**src/rtl/sdram_pkg.sv**
```systemverilog
// Shared SDRAM definitions: command encodings {cs_n,ras_n,cas_n,we_n}, arbiter states, default widths.
package sdram_pkg;

  localparam int ADDR_W_DEF = 13;
  localparam int BA_W_DEF   = 2;
  localparam int DATA_W_DEF = 16;

  localparam logic [3:0] CMD_NOP          = 4'b0111;
  localparam logic [3:0] CMD_PRECHARGE    = 4'b0010;
  localparam logic [3:0] CMD_AUTO_REFRESH = 4'b0001;
  localparam logic [3:0] CMD_ACTIVE       = 4'b0011;
  localparam logic [3:0] CMD_WRITE        = 4'b0100;
  localparam logic [3:0] CMD_READ         = 4'b0101;
  localparam logic [3:0] CMD_LOAD_MODE    = 4'b0000;

  localparam logic [2:0] ST_INIT  = 3'd0;
  localparam logic [2:0] ST_ARBIT = 3'd1;
  localparam logic [2:0] ST_AREF  = 3'd2;
  localparam logic [2:0] ST_WRITE = 3'd3;
  localparam logic [2:0] ST_READ  = 3'd4;

endpackage

```
**src/rtl/sdram_arbit.sv**
```systemverilog
// Grants one sequencer at a time (refresh > write > read) and muxes its command onto the SDRAM pins.
// Latency: grant one cycle after request; pin mux is combinational. Backpressure: none, requests wait in ARBIT until granted.
module sdram_arbit
  import sdram_pkg::*;
#(
  parameter int ADDR_W      = ADDR_W_DEF,
  parameter int BA_W        = BA_W_DEF,
  parameter int DATA_W      = DATA_W_DEF,
  parameter int REF_TIMEOUT = 700
) (
  input  logic              sys_clk,
  input  logic              sys_rst,
  input  logic              init_end,
  input  logic [3:0]        init_cmd,
  input  logic [BA_W-1:0]   init_ba,
  input  logic [ADDR_W-1:0] init_addr,
  input  logic              a_ref_req,
  input  logic              a_ref_end,
  input  logic [3:0]        a_ref_cmd,
  input  logic [BA_W-1:0]   a_ref_ba,
  input  logic [ADDR_W-1:0] a_ref_addr,
  input  logic              wr_req,
  input  logic              wr_end,
  input  logic [3:0]        wr_cmd,
  input  logic [BA_W-1:0]   wr_ba,
  input  logic [ADDR_W-1:0] wr_addr,
  input  logic              wr_sdram_en,
  input  logic [DATA_W-1:0] wr_sdram_data,
  input  logic              rd_req,
  input  logic              rd_end,
  input  logic [3:0]        rd_cmd,
  input  logic [BA_W-1:0]   rd_ba,
  input  logic [ADDR_W-1:0] rd_addr,
  output logic              a_ref_en,
  output logic              wr_en,
  output logic              rd_en,
  output logic              sdram_cke,
  output logic              sdram_cs_n,
  output logic              sdram_ras_n,
  output logic              sdram_cas_n,
  output logic              sdram_we_n,
  output logic [BA_W-1:0]   sdram_ba,
  output logic [ADDR_W-1:0] sdram_addr,
  output logic [DATA_W-1:0] sdram_dq_out,
  output logic              sdram_dq_oe,
  output logic              ref_overrun
);

  localparam logic [9:0] REF_LIM = 10'(REF_TIMEOUT);

  logic [2:0]        state, state_nxt;
  logic [3:0]        cmd_sel;
  logic [BA_W-1:0]   ba_sel;
  logic [ADDR_W-1:0] addr_sel;
  logic [9:0]        ref_cnt, ref_cnt_nxt;

  always_comb begin
    state_nxt = state;
    case (state)
      ST_INIT:  if (init_end) state_nxt = ST_ARBIT;
      ST_ARBIT: begin
        if (a_ref_req)   state_nxt = ST_AREF;
        else if (wr_req) state_nxt = ST_WRITE;
        else if (rd_req) state_nxt = ST_READ;
      end
      ST_AREF:  if (a_ref_end) state_nxt = ST_ARBIT;
      ST_WRITE: if (wr_end)    state_nxt = ST_ARBIT;
      ST_READ:  if (rd_end)    state_nxt = ST_ARBIT;
      default:  state_nxt = ST_INIT;
    endcase
  end

  always_ff @(posedge sys_clk or posedge sys_rst) begin
    if (sys_rst) state <= ST_INIT;
    else         state <= state_nxt;
  end

  assign a_ref_en = (state == ST_AREF);
  assign wr_en    = (state == ST_WRITE);
  assign rd_en    = (state == ST_READ);

  // Pins follow the granted sequencer with no register stage; idle arbitration drives NOP.
  always_comb begin
    cmd_sel  = CMD_NOP;
    ba_sel   = '1;
    addr_sel = '1;
    case (state)
      ST_INIT:  begin cmd_sel = init_cmd;  ba_sel = init_ba;  addr_sel = init_addr;  end
      ST_AREF:  begin cmd_sel = a_ref_cmd; ba_sel = a_ref_ba; addr_sel = a_ref_addr; end
      ST_WRITE: begin cmd_sel = wr_cmd;    ba_sel = wr_ba;    addr_sel = wr_addr;    end
      ST_READ:  begin cmd_sel = rd_cmd;    ba_sel = rd_ba;    addr_sel = rd_addr;    end
      default:  ;
    endcase
  end

  assign {sdram_cs_n, sdram_ras_n, sdram_cas_n, sdram_we_n} = cmd_sel;
  assign sdram_ba     = ba_sel;
  assign sdram_addr   = addr_sel;
  assign sdram_cke    = ~sys_rst;
  assign sdram_dq_oe  = (state == ST_WRITE) & wr_sdram_en;
  assign sdram_dq_out = sdram_dq_oe ? wr_sdram_data : '0;

  // Watchdog: counts cycles a refresh request waits unserved; overrun is sticky until reset.
  always_comb begin
    ref_cnt_nxt = ref_cnt;
    if (!a_ref_req || state == ST_AREF) ref_cnt_nxt = '0;
    else if (ref_cnt != '1)             ref_cnt_nxt = ref_cnt + 10'd1;
  end

  always_ff @(posedge sys_clk or posedge sys_rst) begin
    if (sys_rst) begin
      ref_cnt     <= '0;
      ref_overrun <= 1'b0;
    end else begin
      ref_cnt <= ref_cnt_nxt;
      if (ref_cnt_nxt == REF_LIM) ref_overrun <= 1'b1;
    end
  end

endmodule
```
**config.mk**
```make
export PLATFORM = ihp-sg13g2
export DESIGN_NAME = sdram_arbit
export DESIGN_NICKNAME = d
export VERILOG_FILES = /design/src/rtl/sdram_pkg.sv /design/src/rtl/sdram_arbit.sv
export SDC_FILE = /design/constraint.sdc
export NUM_CORES = 1
export LEC_CHECK = 0
export ABC_AREA = 1
export BUFFER_PORTS_ARGS = -buffer_cell sg13g2_buf_4
export CAP_MARGIN = 25
export CORE_UTILIZATION = 35
export DETAILED_ROUTE_END_ITERATION = 8
export PLACE_DENSITY = 0.77
export SYNTH_ARGS = -nofsm -noshare
export SYNTH_HDL_FRONTEND = slang
export SYNTH_SLANG_ARGS = --single-unit
```
**constraint.sdc**
```tcl
create_clock -name sys_clk -period 1.1 [get_ports sys_clk]
set_input_delay 0.11 -clock sys_clk [delete_from_list [all_inputs] [get_ports sys_clk]]
set_output_delay 0.11 -clock sys_clk [all_outputs]
set_load 0.1 [all_outputs]
```
**ihp-sg13g2_excerpts/config.mk**
```make
# From ihp-sg13g2/config.mk (excerpt)
# A value set with ?= is a default, which the design's own settings replace.
export DONT_USE_CELLS += \
sg13g2_lgcp_1 \
sg13g2_sighold \
sg13g2_slgcp_1 \
sg13g2_dfrbp_2
export IO_PLACER_V ?= Metal2
export IO_PLACER_H ?= Metal3
export CORE_MARGIN ?= 17.5
export PLACE_DENSITY ?= 0.65
export MIN_ROUTING_LAYER    ?= Metal2
export MAX_ROUTING_LAYER    ?= Metal5
```
**ihp-sg13g2_excerpts/tech.lef**
```lef
# From ihp-sg13g2/lef/sg13g2_tech.lef (excerpt)
LAYER Metal2
  TYPE ROUTING ;
  DIRECTION VERTICAL ;
  PITCH 0.48 ;
  WIDTH 0.20 ;
END Metal2
LAYER Metal3
  TYPE ROUTING ;
  DIRECTION HORIZONTAL ;
  PITCH 0.42 ;
  WIDTH 0.20 ;
END Metal3
LAYER Metal4
  TYPE ROUTING ;
  DIRECTION VERTICAL ;
  PITCH 0.48 ;
  WIDTH 0.20 ;
END Metal4
LAYER Metal5
  TYPE ROUTING ;
  DIRECTION HORIZONTAL ;
  PITCH 0.42 ;
  WIDTH 0.20 ;
END Metal5
# From ihp-sg13g2/lef/sg13g2_stdcell.lef (excerpt)
SITE CoreSite
  CLASS CORE ;
  SIZE 0.48 BY 3.78 ;
END CoreSite
```
**ihp-sg13g2_excerpts/setRC.tcl**
```tcl
# From ihp-sg13g2/setRC.tcl (excerpt)
# kohm/um and pF/um, for estimates until the routed wires are extracted.
set_layer_rc -layer Metal2 -resistance 2.53519E-03 -capacitance 1.69121E-04
set_layer_rc -layer Metal3 -resistance 1.54329E-03 -capacitance 1.82832E-04
set_layer_rc -layer Metal4 -resistance 6.31424E-04 -capacitance 1.66454E-04
set_layer_rc -layer Metal5 -resistance 6.84051E-04 -capacitance 8.57431E-05
set_wire_rc -signal -resistance 2.07259E-03 -capacitance 1.73072E-04
set_wire_rc -clock -resistance 2.48603E-03 -capacitance 1.44812E-04
```
**ihp-sg13g2_excerpts/cells.lib**
```liberty
/* An excerpt, not the whole library; the values are those that the flow read. Cells: for some kinds
   of gate, the type with the most instances after synthesis (run 1). It also covers part of the
   worst setup path after layout (run 1). Delay tables are given for some arcs of that path. The
   other tables are samples, cut to their first index points. Everything else is left out. */
/* ihp-sg13g2/lib/sg13g2_stdcell_typ_1p20V_25C.lib */
library (sg13g2_stdcell_typ_1p20V_25C) {
  delay_model : table_lookup;
  capacitive_load_unit (1,pf);
  leakage_power_unit : "1pW";
  time_unit : "1ns";
  voltage_unit : "1V";
  input_threshold_pct_fall : 50;
  input_threshold_pct_rise : 50;
  nom_temperature : 25;
  nom_voltage : 1.2;
  output_threshold_pct_fall : 50;
  output_threshold_pct_rise : 50;
  slew_lower_threshold_pct_fall : 20;
  slew_lower_threshold_pct_rise : 20;
  slew_upper_threshold_pct_fall : 80;
  slew_upper_threshold_pct_rise : 80;
  operating_conditions (sg13g2_stdcell_typ_1p20V_25C) {
    process : 1;
    temperature : 25;
    voltage : 1.2;
  }
  lu_table_template (TIMING_DELAY_7x7ds1) {
    variable_1 : input_net_transition;
    variable_2 : total_output_net_capacitance;
  }
  power_lut_template (passive_POWER_7x1ds1) {
    variable_1 : input_transition_time;
  }
  cell (sg13g2_a22oi_1) {
    area : 10.8486;
    cell_leakage_power : 138.865;
    pin (Y) {
      direction : "output";
      function : "!((A1*A2)+(B1*B2))";
    }
    pin (A1) {
      direction : "input";
      capacitance : 0.00310361;
    }
    pin (A2) {
      direction : "input";
      capacitance : 0.00309569;
    }
    pin (B1) {
      direction : "input";
      capacitance : 0.00303787;
    }
    pin (B2) {
      direction : "input";
      capacitance : 0.00301539;
    }
  }
  cell (sg13g2_buf_4) {
    area : 14.5152;
    pin (X) {
      direction : "output";
      function : "A";
      timing () {
        related_pin : "A";
        timing_sense : positive_unate;
        timing_type : combinational;
        cell_fall (TIMING_DELAY_7x7ds1) {
          index_1 ("0.0186, 0.0966, 0.174, 0.3294, 0.6408, 1.263, 2.5074");
          index_2 ("0.001, 0.0936, 0.156, 0.2592, 0.432, 0.72, 1.2");
          values ( \
            "0.0624446, 0.126646, 0.162059, 0.219971, 0.3164, 0.47678, 0.744084", \
            "0.0998451, 0.165055, 0.200625, 0.258456, 0.354944, 0.515315, 0.782426", \
            "0.124525, 0.191821, 0.227359, 0.285247, 0.381483, 0.541902, 0.809068", \
            "0.159644, 0.231784, 0.267445, 0.325087, 0.421314, 0.581694, 0.848629", \
            "0.206049, 0.287523, 0.324136, 0.381138, 0.476863, 0.636349, 0.903047", \
            "0.260422, 0.356317, 0.393672, 0.451581, 0.546171, 0.704788, 0.970741", \
            "0.316414, 0.433542, 0.476436, 0.536923, 0.632485, 0.792146, 1.05667" \
          );
        }
      }
    }
    pin (A) {
      direction : "input";
      capacitance : 0.00370215;
    }
  }
  cell (sg13g2_dfrbpq_1) {
    area : 48.9888;
    cell_leakage_power : 510.516;
    pin (Q) {
      direction : "output";
      function : "IQ";
    }
    pin (CLK) {
      direction : "input";
      capacitance : 0.00276968;
      internal_power () {
        rise_power (passive_POWER_7x1ds1) {
          index_1 ("0.0186, 0.0966");
          values ( \
            "0.0110468, 0.0106605" \
          );
        }
      }
    }
    pin (D) {
      direction : "input";
      capacitance : 0.00141962;
    }
    pin (RESET_B) {
      direction : "input";
      capacitance : 0.00508666;
    }
    ff (IQ,IQN) {
      clear : "RESET_B'";
      clocked_on : "CLK";
      next_state : "D";
    }
  }
  cell (sg13g2_inv_1) {
    area : 5.4432;
    cell_leakage_power : 63.0032;
    pin (Y) {
      direction : "output";
      function : "!(A)";
    }
    pin (A) {
      direction : "input";
      capacitance : 0.00286745;
    }
  }
  cell (sg13g2_inv_4) {
    area : 10.8864;
    pin (Y) {
      direction : "output";
      function : "!(A)";
      timing () {
        related_pin : "A";
        timing_sense : negative_unate;
        timing_type : combinational;
        cell_rise (TIMING_DELAY_7x7ds1) {
          index_1 ("0.0186, 0.0966, 0.174, 0.3294, 0.6408, 1.263, 2.5074");
          index_2 ("0.001, 0.0936, 0.156, 0.2592, 0.432, 0.72, 1.2");
          values ( \
            "0.01671, 0.0844096, 0.127816, 0.19952, 0.319393, 0.519524, 0.852236", \
            "0.031066, 0.126824, 0.17191, 0.243966, 0.363921, 0.563875, 0.897199", \
            "0.0379709, 0.16034, 0.210845, 0.285806, 0.406411, 0.6062, 0.939507", \
            "0.0459545, 0.212193, 0.275806, 0.363018, 0.491678, 0.694287, 1.02737", \
            "0.0547583, 0.287164, 0.373185, 0.487323, 0.642389, 0.864387, 1.20605", \
            "0.0626853, 0.384039, 0.507319, 0.662527, 0.868879, 1.14411, 1.53181", \
            "0.0663318, 0.503964, 0.678712, 0.903827, 1.19042, 1.56368, 2.05668" \
          );
        }
      }
    }
    pin (A) {
      direction : "input";
      capacitance : 0.0112211;
    }
  }
  cell (sg13g2_nand2_1) {
    area : 7.2576;
    cell_leakage_power : 81.2456;
    pin (Y) {
      direction : "output";
      function : "!(A*B)";
    }
    pin (A) {
      direction : "input";
      capacitance : 0.00288593;
    }
    pin (B) {
      direction : "input";
      capacitance : 0.00297812;
    }
  }
  cell (sg13g2_nor2b_1) {
    area : 9.072;
    cell_leakage_power : 130.258;
    pin (Y) {
      direction : "output";
      function : "!(A+!B_N)";
    }
    pin (A) {
      direction : "input";
      capacitance : 0.00292348;
    }
    pin (B_N) {
      direction : "input";
      capacitance : 0.00226593;
    }
  }
}
```
### Use of the excerpt's cells after synthesis (run 1)

Instances and area:

| cell type | number | area (um^2) |
|---|---|---|
| nand2_1 | 34 | 246.8 |
| a22oi_1 | 20 | 217.0 |
| nor2b_1 | 19 | 172.4 |
| inv_1 | 18 | 98.0 |
| dfrbpq_1 | 14 | 685.8 |
| types not in the excerpt (15) | 83 | 881.8 |
| total | 188 | 2301.7 |

### Slew, load and delay along the final worst setup path (run 1)

Extracted parasitics: loads include the wires, and delays are computed at the effective capacitance, not at the whole load.

| start of the path | value |
|---|---|
| kind | reg-to-output |
| clock arrival at the launching flip-flop | 0.1750 ns |

Arc by arc:

| cell type | pins | edge in and out | wire delay to the input (ns) | input slew (ns) | load (pF) | cell delay (ns) |
|---|---|---|---|---|---|---|
| dfrbpq_2 | CLK->Q | rise->fall | 0.0000 | 0.0483 | 0.0290 | 0.2190 |
| inv_4 | A->Y | fall->rise | 0.0003 | 0.0568 | 0.0145 | 0.0356 |
| nand2_2 | A->Y | rise->fall | 0.0002 | 0.0282 | 0.0134 | 0.0583 |
| nor2_2 | B->Y | fall->rise | 0.0001 | 0.0534 | 0.0341 | 0.1459 |
| nand2_2 | B->Y | rise->fall | 0.0004 | 0.1552 | 0.0208 | 0.1221 |
| buf_4 | A->X | fall->fall | 0.0003 | 0.0853 | 0.0540 | 0.1312 |
| nor2b_2 | A->Y | fall->rise | 0.0008 | 0.0560 | 0.0120 | 0.0750 |
| buf_8 | A->X | rise->rise | 0.0002 | 0.0703 | 0.1075 | 0.1214 |

| end of the path | value |
|---|---|
| arrival | 1.0884 ns |
| data required time | 0.9900 ns |
| path slack | -0.0984 ns |

==> results of run 1 <==
## per-layer routing
metal,vias up,part of all wire (%)
Metal5,-,0.13
Metal3,95,36
Metal4,2,5.5
Metal1,1029,-
Metal2,995,58
## cells in the mapped netlist
library cell and count:
nor2_1 8, nand4_1 1, a21oi_1 9, o21ai_1 3, nand2_2 5, inv_2 1, xnor2_1 4, inv_1 18
a221oi_1 18, nor3_1 2, nor2_2 6, nand2_1 34, dfrbpq_1 14, nor2b_1 19, nand2b_1 3, nor3_2 3
nand3_1 8, nor4_1 1, a22oi_1 20, buf_1 11
## kinds of logic (layout without fill, tap and decap cells)
group                  after synthesis  after routing
AO/OA/AOI/OAI                       50             50
XOR/XNOR                             4              4
buffers and inverters               30            208
flip-flops                          14             14
AND/OR/NAND/NOR                     90             90
## path summary, 6_finish.rpt
kind	cells past startpoint	end
min in group asynchronous	2	ref_cnt[8]
max in group asynchronous	3	ref_cnt[3]
worst min register to register	2	ref_overrun
worst min-delay path	4	state[1]
worst max-delay path	7	sdram_dq_out[7]
worst max register to register	11	state[0]
## worst reg2reg max path: cells and delay by family (launching register included)
kind            cells  stage delay, ps
compound gates      2             110
buf+inv             4             290
flops               1             220
simple gates        5             410
## layout make-up
type / count / share of cell area, %
Timing Repair Buffer: 186 / 55.03
Multi-Input combinational cell: 144 / 29.30
Sequential cell: 14 / 12.72
Inverter: 19 / 2.152
Clock buffer: 3 / 0.7947
## metrics by stage
stage / worst slack (ps) / total power (uW) / hold WS, ps / utilization, %
6_report: -98.35 / 6917 / 186.2 / 85.60
5_1_grt: -172.9 / 7126 / 205.7 / 85.60
4_1_cts: -77.69 / 6625 / 186.9 / 82.23
3_5_place_dp: -28.02 / 5631 / 300.1 / 74.89
3_3_place_gp: -6.536 / 5594 / 283.7 / 74.89
2_1_floorplan: -227.8 / 4071 / 267.9 / -
## placed cells by master (no fill, tap or decap), types with 4 or more instances in the layout
master,Yosys,routed
inv_1,18,15
nand2_2,5,29
nor2b_2,0,18
nand2_1,34,10
a221oi_1,18,18
buf_8,0,49
a21oi_1,9,9
nor3_2,3,5
buf_1,11,21
xnor2_1,4,4
buf_2,0,7
nand3_1,8,8
buf_4,0,110
dfrbpq_2,0,6
a22oi_1,20,20
nor2_1,8,6
nor2_2,6,8
dfrbpq_1,14,8
## registers in the layout, summed over array words and instances, names as in the netlist
signal / flops
ref_overrun: 1
ref_cnt: 10
state: 3
## power groups by stage
stage,clock (uW),combinational [uW],sequential [uW]
global placement,0,4760,835
CTS,207,5560,855
finish,204,5850,862
global route,226,6030,866
floorplan,0,3230,838
detailed placement,0,4790,837
## repair_timing
action,4_1_cts,5_1_grt
setup buffers,3,12
resized for setup,57,19
pin swaps,11,26
endpoints found under the setup margin,38,42
==> flow_summary.html, run 1 <==
<table>
<tr><th>Metric</th><th>Value</th></tr>
<tr><th colspan="2">Synth</th></tr>
<tr><td>Multiplexer share of the synthesized area</td><td>0%</td></tr>
<tr><td>Simple-gate share of the synthesized area</td><td>34.13%</td></tr>
<tr><td>Synthesized area divided by synthesized cell count</td><td>between 10 and 15 sq um</td></tr>
<tr><td>Synth area leader</td><td>dfrbpq_1</td></tr>
<tr><td>Cell types with the largest area share after synthesis</td><td>dfrbpq_1 (30%), a221oi_1 (11%), nand2_1 (11%)</td></tr>
<tr><td>Synth warnings</td><td>1</td></tr>
<tr><td>Total standard cell area after synthesis</td><td>~0.0023 sq mm</td></tr>
<tr><td>Number of flip-flops and latches in the synthesized netlist</td><td>14</td></tr>
<tr><td>Mapped Nets</td><td>290</td></tr>
<tr><td>Cells after Synth</td><td>around 190</td></tr>
<tr><td>Fraction of the yosys area taken by sequential cells</td><td>between 20% and 30%</td></tr>
<tr><td>Fraction of the mapped netlist area in compound gates</td><td>about 26%</td></tr>
<tr><td>Parity-gate share of the synthesized area counting xor and xnor cells</td><td>under 10%</td></tr>
<tr><td>Library cells used by synthesis</td><td>20</td></tr>
<tr><td>Largest family of logic cells by synthesized area</td><td>simple AND/OR/NAND/NOR gates</td></tr>
<tr><td>Top cell type's share of synthesized area</td><td>between 20 and 30%</td></tr>
<tr><th colspan="2">Final layout</th></tr>
<tr><td>Final cell count without fillers</td><td>around 370</td></tr>
<tr><td>Final standard cell area without fillers</td><td>0.005479 sq mm</td></tr>
<tr><td>Antenna Cells</td><td>0</td></tr>
<tr><td>Multi-input gate area</td><td>roughly 0.0016 sq mm</td></tr>
<tr><td>Filler instances</td><td>roughly 220</td></tr>
<tr><td>Area growth from synthesis to layout</td><td>138.0%</td></tr>
<tr><td>Register Area</td><td>696.7 sq um</td></tr>
<tr><td>Final net count</td><td>470</td></tr>
<tr><td>Layout cell share with drive strength beyond 1</td><td>between 60% and 70%</td></tr>
<tr><th colspan="2">Pwr</th></tr>
<tr><td>Pleak</td><td>0.1383 uW</td></tr>
<tr><td>Clock network power share</td><td>under 10%</td></tr>
<tr><td>Internal</td><td>3200 uW</td></tr>
<tr><td>Peak ir drop on the vdd network</td><td>26.74 mV</td></tr>
<tr><td>Power per unit of standard cell area</td><td>1262 mW/mm^2</td></tr>
<tr><td>Register share of total power</td><td>between 10% and 20%</td></tr>
<tr><td>Relative contribution of combinational cells to total power</td><td>between 80% and 90%</td></tr>
<tr><td>Sw Share</td><td>53.74%</td></tr>
<tr><td>Switching power summed over all nets</td><td>about 3700 uW</td></tr>
<tr><th colspan="2">Worst setup path</th></tr>
<tr><td>Endpoint required time on the critical path</td><td>roughly 1000 ps</td></tr>
<tr><td>Dominant delay contributor by cell family on the critical path</td><td>simple AND/OR/NAND/NOR gates</td></tr>
<tr><td>Critical Path Most Common Cell</td><td>nand2_2</td></tr>
<tr><td>Reg2reg setup slack</td><td>-50 ps</td></tr>
<tr><td>Critical path buffer and inverter count</td><td>3</td></tr>
<tr><td>Critical path's largest stage delay</td><td>approximately 220 ps</td></tr>
<tr><td>Start-to-end type of the worst setup path</td><td>reg -&gt; out</td></tr>
<tr><td>Reg2reg start</td><td>state[2]</td></tr>
<tr><td>Start point of the critical path</td><td>state[2]</td></tr>
<tr><td>Critical Path Slowest Stage Cell</td><td>dfrbpq_2</td></tr>
<tr><td>CP arrival</td><td>1090 ps</td></tr>
<tr><td>Critical Path Start Type</td><td>flip-flop</td></tr>
<tr><td>Cells along the critical path</td><td>inv_4 &gt; nand2_2 &gt; nor2_2 &gt; nand2_2 &gt; buf_4 &gt; nor2b_2 &gt; buf_8</td></tr>
<tr><td>Kind of capture point of the worst setup path</td><td>primary output</td></tr>
<tr><td>Maximum net fanout on the critical path</td><td>8</td></tr>
<tr><th colspan="2">Timing</th></tr>
<tr><td>Skew final</td><td>approximately 1.2 ps</td></tr>
<tr><td>Final TNS setup</td><td>-2387 ps</td></tr>
<tr><td>Time the final worst path needs with I/O delays and setup</td><td>approximately 1200 ps</td></tr>
<tr><td>Hold Vio Cnt, Final</td><td>0</td></tr>
<tr><td>Worst path setup slack after routing</td><td>-98.35 ps</td></tr>
<tr><td>Final-report setup violation count</td><td>38</td></tr>
<tr><td>Actual transition at the worst max-transition pin</td><td>around 200 ps</td></tr>
<tr><td>Max Clock Freq</td><td>834.5 MHz</td></tr>
<tr><td>Max-fanout violation count</td><td>0</td></tr>
<tr><td>Max Transition Viols Final</td><td>0</td></tr>
<tr><td>RSZ-0062 raised after global routing</td><td>true</td></tr>
<tr><td>Period utilization</td><td>108.9%</td></tr>
<tr><td>Max transition margin</td><td>between 90% and 100%</td></tr>
<tr><th colspan="2">Global routing</th></tr>
<tr><td>Number of antenna violations at the first check in global routing</td><td>0</td></tr>
<tr><td>Wire length of the first global-routing pass</td><td>16,210 um</td></tr>
<tr><td>Metal3 global-route usage</td><td>between 10% and 20%</td></tr>
<tr><td>Remaining global-route overflow</td><td>0</td></tr>
<tr><td>Number of global-route vias before repair</td><td>between 2,000 and 2,500</td></tr>
<tr><td>Pin count of the biggest net entering global routing</td><td>9</td></tr>
<tr><td>GRT Overall Usage</td><td>between 10% and 20%</td></tr>
<tr><td>GR Metal2 Demand/Resource</td><td>roughly 31%</td></tr>
<tr><td>Global-route Metal4 utilization</td><td>less than 1%</td></tr>
<tr><td>Most Crowded Layer GR</td><td>Metal2</td></tr>
<tr><th colspan="2">Die</th></tr>
<tr><td>DIE AREA</td><td>between 0.01 and 0.015 sq mm</td></tr>
<tr><td>Core outline area</td><td>between 0.006 and 0.007 sq mm</td></tr>
<tr><td>Overall die width</td><td>around 120 um</td></tr>
<tr><td>Number of tap cells added at floorplan</td><td>0</td></tr>
<tr><td>Number of rows in the core area</td><td>21</td></tr>
<tr><td>Effective utilization at floorplan</td><td>around 36%</td></tr>
<tr><td>Number of top-level pins</td><td>between 100 and 150</td></tr>
<tr><td>Floorplan die height</td><td>116.1 um</td></tr>
<tr><th colspan="2">Placed design</th></tr>
<tr><td>Half-perimeter wire length after detailed placement</td><td>between 9000 and 10,000 um</td></tr>
<tr><td>IO Port Bufs</td><td>around 140</td></tr>
<tr><td>Number of instances in the placed design</td><td>350</td></tr>
<tr><td>GP Congestion</td><td>between 0.6 and 0.7</td></tr>
<tr><td>Total placed instance area</td><td>between 0.004 and 0.005 sq mm</td></tr>
<tr><th colspan="2">Clock tree</th></tr>
<tr><td>CTS root buf</td><td>buf_4</td></tr>
<tr><td>Clk Latency, worst-skew pair</td><td>roughly 180 ps</td></tr>
<tr><td>Hold-fix buffers at CTS</td><td>0</td></tr>
<tr><td>Clock-pin slew reported for the worst setup and hold paths after clock tree synthesis</td><td>approximately 50 ps</td></tr>
<tr><td>H-tree lvl count</td><td>1</td></tr>
<tr><td>Max Root-Sink Buffers</td><td>2</td></tr>
<tr><td>TritonCTS clock tree</td><td>built</td></tr>
<tr><td>Number of CTS-inserted buffers</td><td>3</td></tr>
<tr><td>Number of sinks on the clock net</td><td>14</td></tr>
<tr><th colspan="2">Drt</th></tr>
<tr><td>Amount of wire on Metal4 after detailed routing</td><td>between 600 and 700 um</td></tr>
<tr><td>Initial DRC Count</td><td>roughly 110</td></tr>
<tr><td>Antenna Violating Nets Remaining</td><td>0</td></tr>
<tr><td>Metal3 wire len</td><td>4141 um</td></tr>
<tr><td>Post-detailed-route via-to-cell ratio</td><td>between 5 and 6</td></tr>
<tr><td>Count of unresolved DRC violations after routing</td><td>0</td></tr>
<tr><td>Routed WL per cell</td><td>31.27 um</td></tr>
<tr><td>Length of routed wiring on Metal2</td><td>6655 um</td></tr>
<tr><td>Total Wirelength</td><td>between 10,000 and 15,000 um</td></tr>
<tr><td>Detailed-route via count</td><td>~2,100</td></tr>
<tr><td>First-pass iteration count of the detailed router</td><td>4</td></tr>
<tr><th colspan="2">Status</th></tr>
<tr><td>Outcome</td><td>finished with violations</td></tr>
<tr><td>Failing checks</td><td>setup timing</td></tr>
<tr><th colspan="2">Min path</th></tr>
<tr><td>Hold_sp</td><td>wr_end</td></tr>
<tr><td>Worst hold path class</td><td>in -&gt; reg</td></tr>
<tr><th colspan="2">Job</th></tr>
<tr><td>Maximum capacitance violations</td><td>0</td></tr>
</table>
Power figures use the tool's default switching activity.
==> run 2, diff against run 1 <==
- PLACE_DENSITY: 0.77 -> 0.81
==> flow_summary.html, run 2 (same netlist as run 1, synthesis figures left out) <==
<table>
<tr><th>Metric</th><th>Value</th></tr>
<tr><th colspan="2">Status</th></tr>
<tr><td>Outcome</td><td>finished with violations</td></tr>
<tr><td>Failing checks</td><td>setup timing</td></tr>
<tr><th colspan="2">Worst setup path</th></tr>
<tr><td>Cells along the critical path</td><td>inv_4 &gt; buf_1 &gt; buf_8 &gt; buf_8 &gt; nor3_2 &gt; a22oi_1 &gt; nand2_2 &gt; buf_8</td></tr>
<tr><td>Critical Path Slowest Stage Cell</td><td>dfrbpq_2</td></tr>
<tr><td>Endpoint required time on the critical path</td><td>990 ps</td></tr>
<tr><td>Reg2reg start</td><td>state[2]</td></tr>
<tr><td>Critical Path Most Common Cell</td><td>buf_8</td></tr>
<tr><td>Reg2Reg Capture Point</td><td>state[2]</td></tr>
<tr><td>Critical path's largest stage delay</td><td>between 200 and 250 ps</td></tr>
<tr><td>Reg2reg path depth</td><td>10</td></tr>
<tr><td>Kind of capture point of the worst setup path</td><td>primary output</td></tr>
<tr><td>Critical Path Start Type</td><td>flip-flop</td></tr>
<tr><td>Dominant delay contributor by cell family on the critical path</td><td>buffers and inverters</td></tr>
<tr><td>Maximum net fanout on the critical path</td><td>4</td></tr>
<tr><td>Critical path buffer and inverter count</td><td>5</td></tr>
<tr><td>Start point of the critical path</td><td>state[2]</td></tr>
<tr><td>CP arrival</td><td>around 1200 ps</td></tr>
<tr><td>Reg2reg setup slack</td><td>-150 ps</td></tr>
<tr><td>Start-to-end type of the worst setup path</td><td>reg -&gt; out</td></tr>
<tr><th colspan="2">Final layout</th></tr>
<tr><td>Final net count</td><td>479</td></tr>
<tr><td>Most frequent standard cell in the layout excluding fill and tap cells</td><td>buf_4</td></tr>
<tr><td>Register Area</td><td>696.7 sq um</td></tr>
<tr><td>Multi-input gate area</td><td>0.001624 sq mm</td></tr>
<tr><td>Layout cell share with drive strength beyond 1</td><td>between 60% and 70%</td></tr>
<tr><td>Most frequent cells in the layout</td><td>buf_4 (110), buf_8 (51), nand2_2 (29)</td></tr>
<tr><td>Antenna Cells</td><td>0</td></tr>
<tr><td>Registers with the most flip-flops</td><td>ref_cnt: 10 flops, state: 3 flops, ref_overrun: 1 flops</td></tr>
<tr><td>Register with the most flip-flops</td><td>ref_cnt</td></tr>
<tr><td>Filler instances</td><td>181</td></tr>
<tr><td>Final cell count without fillers</td><td>375</td></tr>
<tr><td>Flip-flop count of the largest register after layout</td><td>10</td></tr>
<tr><td>Area growth from synthesis to layout</td><td>144.2%</td></tr>
<tr><th colspan="2">Placed design</th></tr>
<tr><td>Post-placement setup slack</td><td>-16.91 ps</td></tr>
<tr><td>Number of instances in the placed design</td><td>between 300 and 400</td></tr>
<tr><td>Half-perimeter wire length after detailed placement</td><td>9323 um</td></tr>
<tr><td>GP Congestion</td><td>0.6566</td></tr>
<tr><td>IO Port Bufs</td><td>between 100 and 150</td></tr>
<tr><th colspan="2">Timing</th></tr>
<tr><td>Max transition margin</td><td>roughly 87%</td></tr>
<tr><td>Hold Vio Cnt, Final</td><td>0</td></tr>
<tr><td>Worst path setup slack after routing</td><td>-179.4 ps</td></tr>
<tr><td>Final-report setup violation count</td><td>48</td></tr>
<tr><td>Actual transition at the worst max-transition pin</td><td>approximately 320 ps</td></tr>
<tr><td>RSZ-0062 raised after global routing</td><td>true</td></tr>
<tr><td>Skew final</td><td>between 7 and 8 ps</td></tr>
<tr><td>Max Transition Viols Final</td><td>0</td></tr>
<tr><td>Max-fanout violation count</td><td>0</td></tr>
<tr><td>Max Clock Freq</td><td>between 700 and 800 MHz</td></tr>
<tr><td>Period utilization</td><td>116.3%</td></tr>
<tr><td>Time the final worst path needs with I/O delays and setup</td><td>around 1300 ps</td></tr>
<tr><td>Final hold slack</td><td>approximately 200 ps</td></tr>
<tr><th colspan="2">Drt</th></tr>
<tr><td>Antenna Violating Nets Remaining</td><td>0</td></tr>
<tr><td>Initial DRC Count</td><td>around 190</td></tr>
<tr><td>Count of unresolved DRC violations after routing</td><td>0</td></tr>
<tr><td>Total Wirelength</td><td>approximately 13,000 um</td></tr>
<tr><td>Detailed-route via count</td><td>between 2,000 and 2,500</td></tr>
<tr><td>First-pass iteration count of the detailed router</td><td>4</td></tr>
<tr><td>Post-detailed-route via-to-cell ratio</td><td>6.365</td></tr>
<tr><td>Routed WL per cell</td><td>between 30 and 40 um</td></tr>
<tr><th colspan="2">Clock tree</th></tr>
<tr><td>CTS root buf</td><td>buf_4</td></tr>
<tr><td>H-tree lvl count</td><td>1</td></tr>
<tr><td>Number of CTS-inserted buffers</td><td>3</td></tr>
<tr><td>Clock-pin slew reported for the worst setup and hold paths after clock tree synthesis</td><td>50 ps</td></tr>
<tr><td>Max Root-Sink Buffers</td><td>2</td></tr>
<tr><td>Clk Latency, worst-skew pair</td><td>about 180 ps</td></tr>
<tr><td>TritonCTS clock tree</td><td>built</td></tr>
<tr><td>Number of sinks on the clock net</td><td>14</td></tr>
<tr><td>Hold-fix buffers at CTS</td><td>0</td></tr>
<tr><th colspan="2">Pwr</th></tr>
<tr><td>Relative contribution of combinational cells to total power</td><td>84.8%</td></tr>
<tr><td>Sw Share</td><td>between 50% and 60%</td></tr>
<tr><td>Power per unit of standard cell area</td><td>1252 mW/mm^2</td></tr>
<tr><td>Pleak</td><td>between 0.1 and 0.15 uW</td></tr>
<tr><td>Clock network power share</td><td>between 2 and 3%</td></tr>
<tr><td>Switching power summed over all nets</td><td>approximately 3800 uW</td></tr>
<tr><td>Peak ir drop on the vdd network</td><td>~16 mV</td></tr>
<tr><td>Register share of total power</td><td>12.2%</td></tr>
<tr><td>Internal</td><td>around 3200 uW</td></tr>
<tr><th colspan="2">Die</th></tr>
<tr><td>Number of rows in the core area</td><td>21</td></tr>
<tr><td>Effective utilization at floorplan</td><td>between 30 and 40%</td></tr>
<tr><td>Floorplan die height</td><td>approximately 120 um</td></tr>
<tr><td>DIE AREA</td><td>approximately 0.013 sq mm</td></tr>
<tr><td>Number of tap cells added at floorplan</td><td>0</td></tr>
<tr><td>Overall die width</td><td>between 100 and 150 um</td></tr>
<tr><td>Number of top-level pins</td><td>around 140</td></tr>
<tr><td>Core outline area</td><td>~0.0064 sq mm</td></tr>
<tr><th colspan="2">Min path</th></tr>
<tr><td>Min-Delay Path Depth</td><td>3</td></tr>
<tr><td>Hold Crit Endpoint</td><td>state[1]</td></tr>
<tr><td>Worst hold path class</td><td>in -&gt; reg</td></tr>
<tr><td>Hold_sp</td><td>a_ref_req</td></tr>
<tr><th colspan="2">Global routing</th></tr>
<tr><td>Number of global-route vias before repair</td><td>about 2,200</td></tr>
<tr><td>Wire length of the first global-routing pass</td><td>~17,000 um</td></tr>
<tr><td>Number of antenna violations at the first check in global routing</td><td>0</td></tr>
<tr><td>Pin count of the biggest net entering global routing</td><td>9</td></tr>
<tr><td>Remaining global-route overflow</td><td>0</td></tr>
<tr><td>GR Metal2 Demand/Resource</td><td>33.75%</td></tr>
<tr><td>Global-route Metal4 utilization</td><td>less than 1%</td></tr>
<tr><td>Metal3 global-route usage</td><td>between 10 and 15%</td></tr>
<tr><td>GRT Overall Usage</td><td>11.56%</td></tr>
<tr><td>Most Crowded Layer GR</td><td>Metal2</td></tr>
<tr><th colspan="2">Job</th></tr>
<tr><td>Maximum capacitance violations</td><td>0</td></tr>
</table>
[run 2: area by class of cell]
class,count,area share [%]
repair buffers,195,55.60
multi-input cells,144,28.88
flip-flops and latches,14,12.39
inverters,19,2.356
clock buffers,3,0.7744
[run 2: metal layers]
layer | part of all wire, % | up-vias | routed length (um)
Metal1 | - | 1055 | -
Metal4 | 12 | 0 | 1559
Metal2 | 55 | 1154 | 7341
Metal5 | 0 | - | 0
Metal3 | 34 | 178 | 4517
[run 2: how the worst max path moves through the flow]
| stage | end | slack (ps) | cells after the start |
|---|---|---|---|
| 2_1_floorplan | sdram_cs_n | -230 | 4 |
| 3_3_place_gp | ref_overrun | 40 | 10 |
| 3_5_place_dp | sdram_addr[0] | -20 | 7 |
| 4_1_cts | sdram_ba[0] | -80 | 7 |
| 5_1_grt | ref_overrun | -210 | 10 |
| 6_report | sdram_cs_n | -180 | 8 |
[run 2: worst register-to-register path, stage by stage, from the launching register on]
cell,delay (ps)
dfrbpq_2,220
inv_4,40
buf_1,80
buf_8,80
buf_8,70
nor3_2,180
nor2b_2,180
a21oi_2,40
nand3_1,90
nor2_1,60
a21oi_1,80
[run 2: through the flow]
stage               power [uW]  util (%)  area (sq um)  TNS [ps]
floorplan                 4071         -          2475    -967.5
CTS                       6605     83.82          5365     -2035
detailed placement        5466     73.44          4701    -49.20
finish                    7040     87.84          5623     -4777
global route              7230     87.84          5623     -7140
global placement          5415     73.44          4701         0
[run 2: power by group through the flow]
| stage | combinational (uW) | clock, uW | sequential [uW] |
|---|---|---|---|
| 6_report | 5970 | 208 | 859 |
| 5_1_grt | 6140 | 221 | 867 |
| 4_1_cts | 5550 | 203 | 847 |
| 3_5_place_dp | 4620 | 0 | 842 |
| 3_3_place_gp | 4580 | 0 | 839 |
| 2_1_floorplan | 3230 | 0 | 838 |
[run 2: timing repair]
action | 4_1_cts | 5_1_grt
resized for setup | 68 | 37
hold endpoints to repair | 0 | 0
setup endpoints to repair | 43 | 48
pin swaps | 20 | 28
setup buffers | 18 | 9
==> run 3, diff against run 2 <==
- SETUP_SLACK_MARGIN: default -> 0.2
==> flow_summary.html, run 3 (same netlist as run 1, synthesis figures left out) <==
<table>
<tr><th>Metric</th><th>Value</th></tr>
<tr><th colspan="2">Status</th></tr>
<tr><td>Outcome</td><td>finished with violations</td></tr>
<tr><td>Failing checks</td><td>setup timing</td></tr>
<tr><th colspan="2">Placed design</th></tr>
<tr><td>IO Port Bufs</td><td>about 140</td></tr>
<tr><td>GP Congestion</td><td>about 0.65</td></tr>
<tr><td>Post-placement setup slack</td><td>between 20 and 25 ps</td></tr>
<tr><td>Half-perimeter wire length after detailed placement</td><td>a little under 9000 um</td></tr>
<tr><th colspan="2">Final layout</th></tr>
<tr><td>Register with the most flip-flops</td><td>ref_cnt</td></tr>
<tr><td>Most frequent standard cell in the layout excluding fill and tap cells</td><td>buf_4</td></tr>
<tr><td>Flip-flop count of the largest register after layout</td><td>10</td></tr>
<tr><td>Antenna Cells</td><td>0</td></tr>
<tr><td>Registers with the most flip-flops</td><td>ref_cnt: 10 flops, state: 3 flops, ref_overrun: 1 flops</td></tr>
<tr><td>Layout cell share with drive strength beyond 1</td><td>66.84%</td></tr>
<tr><td>Final net count</td><td>approximately 500</td></tr>
<tr><td>Filler instances</td><td>147</td></tr>
<tr><td>Area growth from synthesis to layout</td><td>157.5%</td></tr>
<tr><td>Most frequent cells in the layout</td><td>buf_4 (108), buf_8 (55), buf_1 (38)</td></tr>
<tr><th colspan="2">Min path</th></tr>
<tr><td>Worst hold path class</td><td>in -&gt; async</td></tr>
<tr><th colspan="2">Timing</th></tr>
<tr><td>Time the final worst path needs with I/O delays and setup</td><td>between 1000 and 1500 ps</td></tr>
<tr><td>Max Clock Freq</td><td>between 700 and 800 MHz</td></tr>
<tr><td>Final-report setup violation count</td><td>41</td></tr>
<tr><td>Max Transition Viols Final</td><td>0</td></tr>
<tr><td>RSZ-0062 raised after global routing</td><td>true</td></tr>
<tr><td>Max transition margin</td><td>89.16%</td></tr>
<tr><td>Max-fanout violation count</td><td>0</td></tr>
<tr><td>Actual transition at the worst max-transition pin</td><td>~270 ps</td></tr>
<tr><td>Hold Vio Cnt, Final</td><td>0</td></tr>
<tr><td>Final hold slack</td><td>approximately 190 ps</td></tr>
<tr><td>Skew final</td><td>~4 ps</td></tr>
<tr><td>Period utilization</td><td>121.9%</td></tr>
<tr><td>Worst path setup slack after routing</td><td>-241.3 ps</td></tr>
<tr><th colspan="2">Worst setup path</th></tr>
<tr><td>Start-to-end type of the worst setup path</td><td>reg -&gt; reg</td></tr>
<tr><td>CP arrival</td><td>approximately 1400 ps</td></tr>
<tr><td>Cells along the critical path</td><td>inv_4 &gt; o21ai_1 &gt; buf_1 &gt; buf_1 &gt; buf_1 &gt; buf_1 &gt; buf_1 &gt; buf_1 &gt; buf_1 &gt; buf_1 &gt; nand2_2 &gt; nor2_2 &gt; a21oi_2</td></tr>
<tr><td>Critical path's largest stage delay</td><td>approximately 220 ps</td></tr>
<tr><td>Critical Path Most Common Cell</td><td>buf_1</td></tr>
<tr><td>Critical Path Start Type</td><td>flip-flop</td></tr>
<tr><td>Maximum net fanout on the critical path</td><td>4</td></tr>
<tr><td>Kind of capture point of the worst setup path</td><td>flip-flop</td></tr>
<tr><td>Endpoint required time on the critical path</td><td>about 1200 ps</td></tr>
<tr><td>Dominant delay contributor by cell family on the critical path</td><td>buffers and inverters</td></tr>
<tr><td>Reg2reg setup slack</td><td>-240 ps</td></tr>
<tr><td>Critical path buffer and inverter count</td><td>9</td></tr>
<tr><td>Critical Path Slowest Stage Cell</td><td>dfrbpq_2</td></tr>
<tr><th colspan="2">Global routing</th></tr>
<tr><td>Wire length of the first global-routing pass</td><td>around 17,000 um</td></tr>
<tr><td>Remaining global-route overflow</td><td>0</td></tr>
<tr><td>Pin count of the biggest net entering global routing</td><td>9</td></tr>
<tr><td>Number of global-route vias before repair</td><td>a little over 2,000</td></tr>
<tr><td>Number of antenna violations at the first check in global routing</td><td>0</td></tr>
<tr><td>GRT Overall Usage</td><td>11.44%</td></tr>
<tr><th colspan="2">Die</th></tr>
<tr><td>Number of top-level pins</td><td>between 100 and 150</td></tr>
<tr><td>Core outline area</td><td>~0.0064 sq mm</td></tr>
<tr><td>Number of tap cells added at floorplan</td><td>0</td></tr>
<tr><td>Number of rows in the core area</td><td>21</td></tr>
<tr><td>Floorplan die height</td><td>~120 um</td></tr>
<tr><td>DIE AREA</td><td>roughly 0.013 sq mm</td></tr>
<tr><td>Overall die width</td><td>around 120 um</td></tr>
<tr><td>Effective utilization at floorplan</td><td>a little over a third</td></tr>
<tr><th colspan="2">Clock tree</th></tr>
<tr><td>Clk Latency, worst-skew pair</td><td>around 180 ps</td></tr>
<tr><td>CTS root buf</td><td>buf_4</td></tr>
<tr><td>Number of CTS-inserted buffers</td><td>3</td></tr>
<tr><td>TritonCTS clock tree</td><td>built</td></tr>
<tr><td>Max Root-Sink Buffers</td><td>2</td></tr>
<tr><td>Number of sinks on the clock net</td><td>14</td></tr>
<tr><td>Clock-pin slew reported for the worst setup and hold paths after clock tree synthesis</td><td>about 50 ps</td></tr>
<tr><td>H-tree lvl count</td><td>1</td></tr>
<tr><th colspan="2">Pwr</th></tr>
<tr><td>Pleak</td><td>about 0.13 uW</td></tr>
<tr><td>Tot Pwr</td><td>7611 uW</td></tr>
<tr><td>Peak ir drop on the vdd network</td><td>around 18 mV</td></tr>
<tr><td>Power per unit of standard cell area</td><td>about 1300 mW/mm^2</td></tr>
<tr><th colspan="2">Drt</th></tr>
<tr><td>Routed WL per cell</td><td>~35 um</td></tr>
<tr><td>First-pass iteration count of the detailed router</td><td>4</td></tr>
<tr><td>Post-detailed-route via-to-cell ratio</td><td>6.144</td></tr>
<tr><td>Count of unresolved DRC violations after routing</td><td>0</td></tr>
<tr><td>Antenna Violating Nets Remaining</td><td>0</td></tr>
<tr><td>Total Wirelength</td><td>about 14,000 um</td></tr>
<tr><td>Initial DRC Count</td><td>between 200 and 300</td></tr>
<tr><td>Detailed-route via count</td><td>approximately 2,400</td></tr>
<tr><th colspan="2">Job</th></tr>
<tr><td>Maximum capacitance violations</td><td>0</td></tr>
</table>
run 3: cell count changes in the layout (fill, tap and decap cells not counted), moves of 2 or more:
| cell | before | now |
|---|---|---|
| buf_16 | 2 | 4 |
| buf_1 | 21 | 38 |
| nor2_1 | 4 | 2 |
| inv_4 | 2 | 4 |
| nor2_2 | 10 | 12 |
| buf_8 | 51 | 55 |
| nand2_1 | 10 | 8 |
| a21oi_2 | 2 | 7 |
| a21oi_1 | 7 | 2 |
| nand2_2 | 29 | 31 |
| buf_4 | 110 | 108 |
run 3: worst reg2reg max path, stage by stage (launching register included):
cell and delay, ps:
dfrbpq_2 220, inv_4 40, o21ai_1 150, buf_1 110
buf_1 70, buf_1 70, buf_1 60, buf_1 60
buf_1 70, buf_1 90, buf_1 90, nand2_2 60
nor2_2 70, a21oi_2 40
run 3: where the power goes:
group | internal (uW) | switching (uW)
logic | 2670 | 3850
registers | 799 | 62.3
clock network | 111 | 117
total | 3580 | 4030
run 3: cell type report:
cell class	count	area, sq um	share of cell area (%)
clock buffers	4	50.80	0.8568
inverters	19	128.8	2.173
multi-input cells	144	1666	28.09
flip-flops and latches	14	694.9	11.72
repair buffers	214	3389	57.16
run 3: per-layer routing:
metal / GRT usage [%] / part of all wire [%] / routed length (um)
Metal3: 16.54 / 41 / 5543
Metal4: 0 / 6.8 / 932
Metal5: 0 / 0 / 0
Metal2: 31.19 / 53 / 7167
run 3: path summary, 6_finish.rpt:
check	from	to	cells past startpoint
max	state[0]	state[0]	13
min	sys_rst	ref_cnt[5]	2
max reg2reg	state[0]	state[0]	13
min reg2reg	ref_overrun	ref_overrun	2
max in group asynchronous	sys_rst	state[0]	3
min in group sys_clk	wr_req	state[1]	3
run 3: metrics by stage:
stage	instance area (sq um)	util (%)	std cells	setup TNS, ps
finish	5929	92.63	395	-5673
CTS	5570	87.02	381	-1781
global placement	4741	74.06	348	0
detailed placement	4741	74.06	348	0
floorplan	2566	-	188	-839.5
global route	5929	92.63	395	-7465
run 3: what timing repair did:
| item | in CTS | in global routing |
|---|---|---|
| setup buffers | 29 | 14 |
| hold buffers | 0 | 0 |
| pin swaps | 21 | 26 |
| resized for setup | 80 | 32 |
| setup endpoints to repair | 52 | 53 |
